--- config.mk ---
export PLATFORM = ihp-sg13g2
export DESIGN_NAME = uart_tx_arbiter
export DESIGN_NICKNAME = d
export VERILOG_FILES = /design/src/rtl/uart_tx_arbiter.sv
export SDC_FILE = /design/constraint.sdc
export NUM_CORES = 1
export LEC_CHECK = 0
export BUFFER_PORTS_ARGS = -buffer_cell sg13g2_buf_2
export CORE_AREA = 30 30 93 96
export DETAILED_ROUTE_END_ITERATION = 7
export DIE_AREA = 0 0 123 126
export PLACE_DENSITY = 0.62
export SLEW_MARGIN = 20
export SYNTH_ARGS = -nofsm -noshare
export SYNTH_HDL_FRONTEND = slang
export SYNTH_SLANG_ARGS = --single-unit
--- constraint.sdc ---
create_clock -name clk_clk -period 0.9 [get_ports clk_clk]
set_input_delay 0 -clock clk_clk [delete_from_list [all_inputs] [get_ports clk_clk]]
set_output_delay 0 -clock clk_clk [all_outputs]
set_load 0.03 [all_outputs]
--- src/rtl/uart_tx_arbiter.sv ---
// Packet-level round-robin arbiter sharing one UART transmit byte channel between
// two valid/ready byte requesters; the owner keeps the channel until last or burst cap.
module uart_tx_arbiter #(
  parameter int DATA_W    = 8,
  parameter int MAX_BURST = 16
) (
  input  logic              clk_clk,
  input  logic              reset_reset_n,
  input  logic              req0_valid,
  input  logic [DATA_W-1:0] req0_data,
  input  logic              req0_last,
  output logic              req0_ready,
  input  logic              req1_valid,
  input  logic [DATA_W-1:0] req1_data,
  input  logic              req1_last,
  output logic              req1_ready,
  output logic              tx_valid,
  output logic [DATA_W-1:0] tx_data,
  input  logic              tx_ready,
  output logic [1:0]        grant,
  output logic              busy
);

  localparam int               CNT_W   = $clog2(MAX_BURST + 1);
  localparam logic [CNT_W-1:0] MAX_CNT = CNT_W'(MAX_BURST);

  typedef enum logic [1:0] {
    IDLE   = 2'd0,
    GRANT0 = 2'd1,
    GRANT1 = 2'd2
  } state_t;

  state_t           state, state_nxt;
  logic [CNT_W-1:0] burst_cnt, burst_cnt_nxt;
  logic             rr_last, rr_last_nxt;
  logic             xfer;
  logic             xfer_last;

  always_ff @(posedge clk_clk) begin
    if (!reset_reset_n) begin
      state     <= IDLE;
      burst_cnt <= '0;
      rr_last   <= 1'b1;
    end else begin
      state     <= state_nxt;
      burst_cnt <= burst_cnt_nxt;
      rr_last   <= rr_last_nxt;
    end
  end

  always_comb begin
    state_nxt     = state;
    burst_cnt_nxt = burst_cnt;
    rr_last_nxt   = rr_last;
    grant         = 2'b00;
    busy          = 1'b0;
    tx_valid      = 1'b0;
    tx_data       = '0;
    req0_ready    = 1'b0;
    req1_ready    = 1'b0;
    xfer          = 1'b0;
    xfer_last     = 1'b0;

    case (state)
      IDLE: begin
        // On a tie the requester that was not granted most recently wins.
        if (req0_valid && (!req1_valid || rr_last)) begin
          state_nxt     = GRANT0;
          burst_cnt_nxt = '0;
          rr_last_nxt   = 1'b0;
        end else if (req1_valid) begin
          state_nxt     = GRANT1;
          burst_cnt_nxt = '0;
          rr_last_nxt   = 1'b1;
        end
      end
      GRANT0: begin
        grant      = 2'b01;
        busy       = 1'b1;
        tx_valid   = req0_valid;
        tx_data    = req0_data;
        req0_ready = tx_ready;
        xfer       = req0_valid && tx_ready;
        xfer_last  = req0_last;
      end
      GRANT1: begin
        grant      = 2'b10;
        busy       = 1'b1;
        tx_valid   = req1_valid;
        tx_data    = req1_data;
        req1_ready = tx_ready;
        xfer       = req1_valid && tx_ready;
        xfer_last  = req1_last;
      end
      default: state_nxt = IDLE;
    endcase

    // Last byte and burst cap landing on the same transfer give a single release.
    if (xfer) begin
      burst_cnt_nxt = burst_cnt + 1'b1;
      if (xfer_last || (burst_cnt_nxt == MAX_CNT)) begin
        state_nxt = IDLE;
      end
    end
  end

endmodule

==> impl_metrics.ini, run 1 <==
[die]
core_mm2 = 0.00401
die_h_um = 126
tapCellCount = 0
rows = 17
die_w_um = 123
ios = 37
dieArea_mm2 = 0.0155
initial_core_util = 0.274

[global_routing]
grt_max_degree = 9
antenna_found_initial = 0
grt_overflow = 0
grtUsageTotal = 0.0311
grt_pass1_vias = 742
grt_pass1_wl_um = 5170

[timing]
finalMaxSlewViolations = 0
min_period_ns = 0.925
finalCritPeriodShare = 1.03
rsz0062_at_grt = true
skew_ns = 0.00461
relSlewSlack = 0.936
hold-worst-slack_ns = 0.0932
fin_ws_ns = -0.0245
drv_fanout = 0
finalHoldViolations = 0
worst_slew_pin_slew_ns = 0.162
finalSetupViolations = 7
max_freq_ghz = 1.08

[final_layout]
layout.nets = 163
antennaDiodeCount = 0
final_cell_mix = 32 x buf_2, 13 x buf_8, 11 x inv_1
syn_to_final_growth_pct = 67.1
drive_gt1_frac = 0.428
fill_cells = 251
mostFrequentLayoutCell = buf_2

[synthesis]
syn_inst = 80
synth_comb_area_leader = simple AND/OR/NAND/NOR gates
synth_cell_types = 26
syn_area_mm2 = 0.00110
syn_area_per_cell_um2 = 13.7
synthMuxAreaShare = 0
seq_area_frac_synth = 0.357
ys_warn_count = 1
synth_simple_gate_area_share = 0.312
synth_compound_area_frac = 0.239
yosys.area_share.xor_xnor = 0
ys_ff_latch = 8
ys.flop_type = dfrbpq_1

[routing]
wl_per_cell_um = 26.8
dr_wl_metal4_um = 59
drc = 0
final_antenna_net_count = 0
wl_metal3_um = 1890
avgViaCountPerCell = 5.50
dr.pass1.iters = 4
wl_metal2_um = 1750
drtIter0Drc = 62
wl_um = 3690
vias = 759

[critical_path]
cp.arrival_ns = 0.97
cp-startpoint = state[0]
crit_path_end = state[0]
r2r-start = state[0]
critPathSlowestCell = a21o_2
critPathRequiredTime_ns = 0.94
crit_fanout = 6
end_kind = flip-flop
cpPeakStageDelay_ns = 0.22
crit_type = flip-flop to flip-flop
path_cells = buf_2 > nand3b_1 > a21o_2 > a21oi_2 > nor4_2
critPathLaunchType = flip-flop
r2r_slack_ns = -0.02
rr_endpoint = state[0]
reg2regPathDepth = 5

[place]
gp_congestion = 0.603
place_ws_ns = 0.0474
hpwl_um = 2890
port_buffers = 36

[clock_tree]
cts_buffer_depth = 2
htree_levels = 1
insertion_delay_ns = 0.15
cts-root-buf = buf_2
numCtsBuffers = 3
cts_tree = built
clkSinkCount = 8
cts.clk_slew.worst_paths_ns = 0.05

[flow_run]
cap_violations = 0

[hold_path]
hp-class = input pin to flip-flop

[outcome]
status = finished with violations
violations = setup timing

[power_and_ir_drop]
power_density_mw_per_mm2 = 553
ir_worst_vdd_mv = 7.71
p_leak_nw = 149
cell usage after synthesis (2+ instances only):
cell	instances	area, um^2
a21oi_1	6	54.4
buf_2	2	18.1
dfrbpq_1	8	392
nand2_1	5	36.3
nor4_1	2	21.8
o21ai_1	2	18.1
nand3b_1	8	102
nand3_1	4	36.3
a22oi_1	9	97.6
and2_1	2	18.1
nor2b_1	3	27.2
a21o_1	5	63.5
inv_1	11	59.9
layout make-up:
class | count | area (um^2) | share of cell area
Tie cell | 8 | 58.1 | 0.0317
Clock buffer | 3 | 27.2 | 0.0148
Sequential cell | 8 | 396 | 0.216
Multi-Input combinational cell | 57 | 659 | 0.359
Inverter | 11 | 59.9 | 0.0326
Timing Repair Buffer | 51 | 635 | 0.346
logic make-up (layout without fill, tap and decap cells):
kind of cell    Yosys count  in the layout
simple gates             33             33
compound gates           24             24
other cells               1              8
buf+inv                  14             65
flops                     8              8
critical path: cells and delay by family, from the launching register on:
family / cells / cell delay [ns]
AO/OA/AOI/OAI: 2 / 0.34
buffers and inverters: 1 / 0.09
AND/OR/NAND/NOR: 2 / 0.18
flip-flops: 1 / 0.21
metrics by stage:
stage	power, mW	setup TNS [ns]	cells	area, um^2	utilization
finish	1.01	-0.0968	138	1830	0.457
global route	1.06	-0.773	138	1830	0.457
CTS	0.934	0	131	1590	0.395
detailed placement	0.772	0	127	1510	0.376
global placement	0.769	0	127	1510	0.376
floorplan	0.656	0	87	1150	-
worst min path at each step:
stage / start / end / slack, ns / cells after the start
floorplan: tx_ready / req0_ready / 0.12 / 1
global placement: req1_valid / state[1] / 0.23 / 3
detailed placement: req1_valid / state[1] / 0.24 / 3
CTS: req1_valid / state[1] / 0.07 / 3
global route: req1_valid / state[1] / 0.09 / 3
finish: req1_valid / state[1] / 0.09 / 3
routing by layer:
metal / GRT usage / vias up / share of wire
Metal1: - / 401 / -
Metal2: 0.0648 / 345 / 0.47
Metal3: 0.0597 / 13 / 0.51
Metal4: 0 / 0 / 0.016
Metal5: 0 / - / 0
what timing repair did:
item	in CTS	in global routing
setup endpoints to repair	13	14
setup buffers	1	7
pin swaps	0	10
hold buffers	0	0
resized for setup	8	29
state kept, by name, summed over array words and instances, names as in the netlist:
register   flops
rr_last        1
burst_cnt      5
state          2
where the power goes:
group          switching [mW]  internal (mW)
sequential             0.0116          0.496
clock                  0.0767         0.0659
combinational           0.174          0.189
Power figures use the tool's default switching activity.
==> inputs of run 2 (changes only) <==
- CTS_CLUSTER_DIAMETER: unset -> 40
- PLACE_DENSITY: 0.62 -> 0.65
==> run 2 against run 1 <==
  * The run still ends with setup timing unresolved
  * Clock-buffer cell count unchanged
  * Global-route usage down 0.23 points
  * Critical path depth unchanged
  * Final cell count down 1.4%
  * First-iteration DRC count down 21%
  * Hold slack worse by 0.016 ns
  * Core utilization up 0.14 points
  * Design area up 0.30%
  * Via count down 0.79%
  * Sequential cell count unchanged
  * Sequential share of layout area down 0.064 points
  * Critical endpoint is now tx_data[0]
==> impl_metrics.ini, run 2 (synthesized netlist as in run 1, its figures left out) <==
[timing]
skew_ns = 0.00246
fin_ws_ns = -0.0189
max_freq_ghz = 1.09
relSlewSlack = 0.948
worst_slew_pin_slew_ns = 0.130
drv_fanout = 0
min_period_ns = 0.919
rsz0062_at_grt = true
setup_tns_ns = -0.0189
finalHoldViolations = 0
finalSetupViolations = 1
finalCritPeriodShare = 1.02
finalMaxSlewViolations = 0

[critical_path]
cp.arrival_ns = 0.92
critPathSlowestCell = dfrbpq_2
reg2regPathDepth = 5
end_kind = output port
cpPeakStageDelay_ns = 0.23
path_buf_inv = 3
crit_type = flip-flop to output port
r2r-start = state[0]
critPathRequiredTime_ns = 0.90
crit_family = buffers and inverters
critPathLaunchType = flip-flop
cp_common_cell = buf_8
rr_endpoint = burst_cnt[0]
crit_fanout = 7
path_cells = nor2b_2 > buf_8 > a22oi_1 > inv_1 > buf_8
r2r_slack_ns = 0.02

[final_layout]
drive_gt1_frac = 0.412
antennaDiodeCount = 0
final_cell_mix = 29 x buf_2, 15 x buf_8, 11 x inv_1
largest_reg_flops = 5
mostFrequentLayoutCell = buf_2
top_register = burst_cnt
fill_cells = 232
layout.nets = 161
reg_top3 = burst_cnt (5), state (2), rr_last (1)
syn_to_final_growth_pct = 67.6

[hold_path]
hold_depth = 3
hp-class = input pin to flip-flop
hold_end = state[0]
hp-start = req0_valid

[routing]
drtIter0Drc = 49
drc = 0
avgViaCountPerCell = 5.54
vias = 753
final_antenna_net_count = 0
wl_um = 3620
wl_per_cell_um = 26.6
dr.pass1.iters = 3

[die]
die_w_um = 123
initial_core_util = 0.274
tapCellCount = 0
core_mm2 = 0.00401
rows = 17
die_h_um = 126
dieArea_mm2 = 0.0155
ios = 37

[power_and_ir_drop]
ir_worst_vdd_mv = 4.49
p_leak_nw = 154
power_density_mw_per_mm2 = 556
totalPowerFinal_mw = 1.02

[global_routing]
grt_max_degree = 9
grt_pass1_vias = 751
grt_pass1_wl_um = 4870
antenna_found_initial = 0
grt_overflow = 0
grtUsageTotal = 0.0288

[place]
hpwl_um = 2780
gp_congestion = 0.626
port_buffers = 36

[clock_tree]
clkSinkCount = 8
htree_levels = 1
cts_tree = built
cts-root-buf = buf_2
numCtsBuffers = 3
insertion_delay_ns = 0.15
cts_buffer_depth = 2
cts.clk_slew.worst_paths_ns = 0.05

[flow_run]
cap_violations = 0

[outcome]
violations = setup timing
status = finished with violations
## run 2: cell type report
cell class | count | area [um^2] | share of cell area
timing repair buffer | 49 | 657 | 0.357
multi-input combinational | 57 | 642 | 0.349
sequential | 8 | 396 | 0.215
inverter | 11 | 59.9 | 0.0325
tie | 8 | 58.1 | 0.0316
clock buffer | 3 | 27.2 | 0.0148
## run 2: worst reg2reg max path: stages, from the launching register on
cell and delay (ns):
dfrbpq_2 0.21, buf_1 0.08, nand3b_1 0.10, a21o_2 0.21, nor3_2 0.08, a21o_1 0.08
## run 2: metrics by stage
stage | hold WS [ns] | std cells | util | setup WS, ns | area (um^2)
after floorplan | 0.119 | 87 | - | 0.123 | 1150
after global placement | 0.158 | 127 | 0.377 | 0.0278 | 1510
after detailed placement | 0.162 | 127 | 0.377 | 0.0393 | 1510
after CTS | 0.0709 | 135 | 0.398 | 0.00793 | 1600
after global routing | 0.0942 | 136 | 0.459 | -0.0757 | 1840
final | 0.0767 | 136 | 0.459 | -0.0189 | 1840
## run 2: what timing repair did
item | in CTS | in global routing
setup buffers | 4 | 1
hold buffers | 1 | 0
setup endpoints to repair | 11 | 17
pin swaps | 0 | 9
endpoints found under the hold margin | 1 | 0
gates resized for setup | 5 | 29
## run 2: report_power, final
group	switching (mW)	internal [mW]
clock	0.0760	0.0659
sequential	0.0108	0.496
combinational	0.176	0.198
## run 2: layer usage
layer | share of wire | routed length (um) | global-route usage
Metal5 | 0 | 0 | 0
Metal4 | 0.0088 | 32 | 0
Metal3 | 0.53 | 1910 | 0.0597
Metal2 | 0.46 | 1680 | 0.0544
## run 2: how the worst max path moves through the flow
stage | from | endpoint | slack, ns | cells past startpoint
2_1_floorplan | state[1] | burst_cnt[1] | 0.12 | 4
3_3_place_gp | state[1] | state[1] | 0.03 | 4
3_5_place_dp | state[1] | state[1] | 0.04 | 4
4_1_cts | state[1] | tx_data[4] | 0.008 | 5
5_1_grt | state[1] | tx_data[0] | -0.08 | 5
6_report | state[1] | tx_data[0] | -0.02 | 5
==> inputs of run 3 (changes only) <==
- CELL_PAD_IN_SITES_DETAIL_PLACEMENT: unset -> 1
- CELL_PAD_IN_SITES_GLOBAL_PLACEMENT: unset -> 1
- PLACE_DENSITY: 0.65 -> 0.81
- clock period: 0.9 -> 1 ns (I/O delays scaled with it)
==> run 3 against run 2 <==
  * The flow now finishes without violations
  * Combinational power shrank 38%
  * Clock power decreased by 7%
  * Core utilization is 7.6 points lower
  * Total power is 19% lower
  * Register-to-register slack improved by 0.14 ns
  * Non-clock buffer count fell by 6
  * Sequential power shrank 9.5%
  * Sequential share of layout area up 4.3 points
  * Worst setup slack gained 0.11 ns
  * Global-route usage grew 0.31 points
  * Clock-buffer cell count unchanged
  * Highest routed layer unchanged
==> impl_metrics.ini, run 3 (synthesized netlist as in run 1, its figures left out) <==
[flow_run]
cap_violations = 0

[timing]
hold-worst-slack_ns = 0.0131
max_freq_ghz = 1.10
finalCritPeriodShare = 0.905
finalHoldViolations = 0
drv_fanout = 0
min_period_ns = 0.905
finalSetupViolations = 0
relSlewSlack = 0.943
skew_ns = 0.00172
setup_tns_ns = 0
finalMaxSlewViolations = 0
worst_slew_pin_slew_ns = 0.143
rsz0062_at_grt = false

[final_layout]
syn_to_final_growth_pct = 39.8
layout.nets = 155
antennaDiodeCount = 0
post-route-util = 0.383
top_register = burst_cnt
reg_top3 = burst_cnt (5), state (2), rr_last (1)
drive_gt1_frac = 0.369
mostFrequentLayoutCell = buf_2
final_cell_mix = 41 x buf_2, 11 x inv_1, 9 x a22oi_1
fill_cells = 324
largest_reg_flops = 5

[critical_path]
crit_type = flip-flop to output port
r2r-start = state[0]
cp.arrival_ns = 0.91
critPathLaunchType = flip-flop
end_kind = output port
crit_fanout = 7
cp-startpoint = state[1]
critPathRequiredTime_ns = 1.00

[hold_path]
hp-start = reset_reset_n
hp-class = input pin to flip-flop

[global_routing]
grt_pass1_wl_um = 5340
antenna_found_initial = 0
grt_overflow = 0
grtUsageTotal = 0.0319
grt_pass1_vias = 771
grt_max_degree = 8

[die]
tapCellCount = 0
initial_core_util = 0.274
dieArea_mm2 = 0.0155
die_w_um = 123
core_mm2 = 0.00401
rows = 17
die_h_um = 126
ios = 37

[routing]
maxUsedRoutingLayer = Metal4
drc = 0
wl_metal3_um = 2040
final_antenna_net_count = 0
wl_per_cell_um = 28.2
wl_metal2_um = 1590
wl_um = 3670
drtIter0Drc = 21
dr_wl_metal4_um = 39
avgViaCountPerCell = 5.60
vias = 728
dr.pass1.iters = 4

[clock_tree]
cts-root-buf = buf_2
cts_buffer_depth = 2
cts_tree = built
numCtsBuffers = 3
clkSinkCount = 8
insertion_delay_ns = 0.15
cts-hold-fix-buffers = 0
cts.clk_slew.worst_paths_ns = 0.05
htree_levels = 1

[outcome]
status = finished, final reports clean

[power_and_ir_drop]
totalPowerFinal_uw = 823
power_density_mw_per_mm2 = 536
ir_worst_vdd_mv = 3.62
p_leak_nw = 145

[place]
port_buffers = 36
hpwl_um = 3210
gp_congestion = 0.619
-- run 3: cell types whose count changed in the layout (fill, tap and decap cells not counted), moves of 2 or more --
cell     delta
a21oi_1     +3
a21oi_2     -3
buf_1       -2
buf_2      +12
buf_8      -15
-- run 3: final timing paths --
| path | end | slack (ns) | cells past startpoint |
|---|---|---|---|
| setup / recovery | tx_data[3] | 0.09 | 5 |
| setup reg to reg | burst_cnt[2] | 0.16 | 4 |
| hold / removal | rr_last | 0.01 | 2 |
| hold reg to reg | burst_cnt[4] | 0.34 | 1 |
-- run 3: what timing repair did --
item                                    4_1_cts  5_1_grt
setup buffers                                 0        0
resized for setup                             4        2
endpoints found under the setup margin        7        8
-- run 3: area by class of cell --
| cell class | instances | area, um^2 | share of cell area |
|---|---|---|---|
| clock buffer | 3 | 27.2 | 0.0177 |
| inverter | 11 | 59.9 | 0.0390 |
| multi-input combinational | 57 | 613 | 0.400 |
| sequential | 8 | 396 | 0.258 |
| tie | 8 | 58.1 | 0.0378 |
| timing repair buffer | 43 | 381 | 0.248 |
-- run 3: routing by layer --
metal / up-vias / global-route usage
Metal1: 383 / -
Metal2: 337 / 0.0666
Metal3: 8 / 0.0612
Metal4: 0 / 0
Metal5: - / 0
-- run 3: worst max-delay path, cell delays in order (launching register included) --
cell      delay (ns)
dfrbpq_2        0.23
nor2b_2         0.15
buf_1           0.13
a22oi_1         0.09
inv_1           0.04
buf_2           0.12
-- run 3: stage by stage --
stage	instance area, um^2	std cells	setup WS [ns]
2_1_floorplan	1150	87	0.223
3_3_place_gp	1490	127	0.165
3_5_place_dp	1490	127	0.137
4_1_cts	1530	130	0.0297
5_1_grt	1530	130	0.0107
6_report	1530	130	0.0949
-- run 3: power by group --
group	switching (mW)	internal [mW]	total, mW
sequential	0.0127	0.446	0.458
combinational	0.137	0.0956	0.233
clock	0.0726	0.0594	0.132
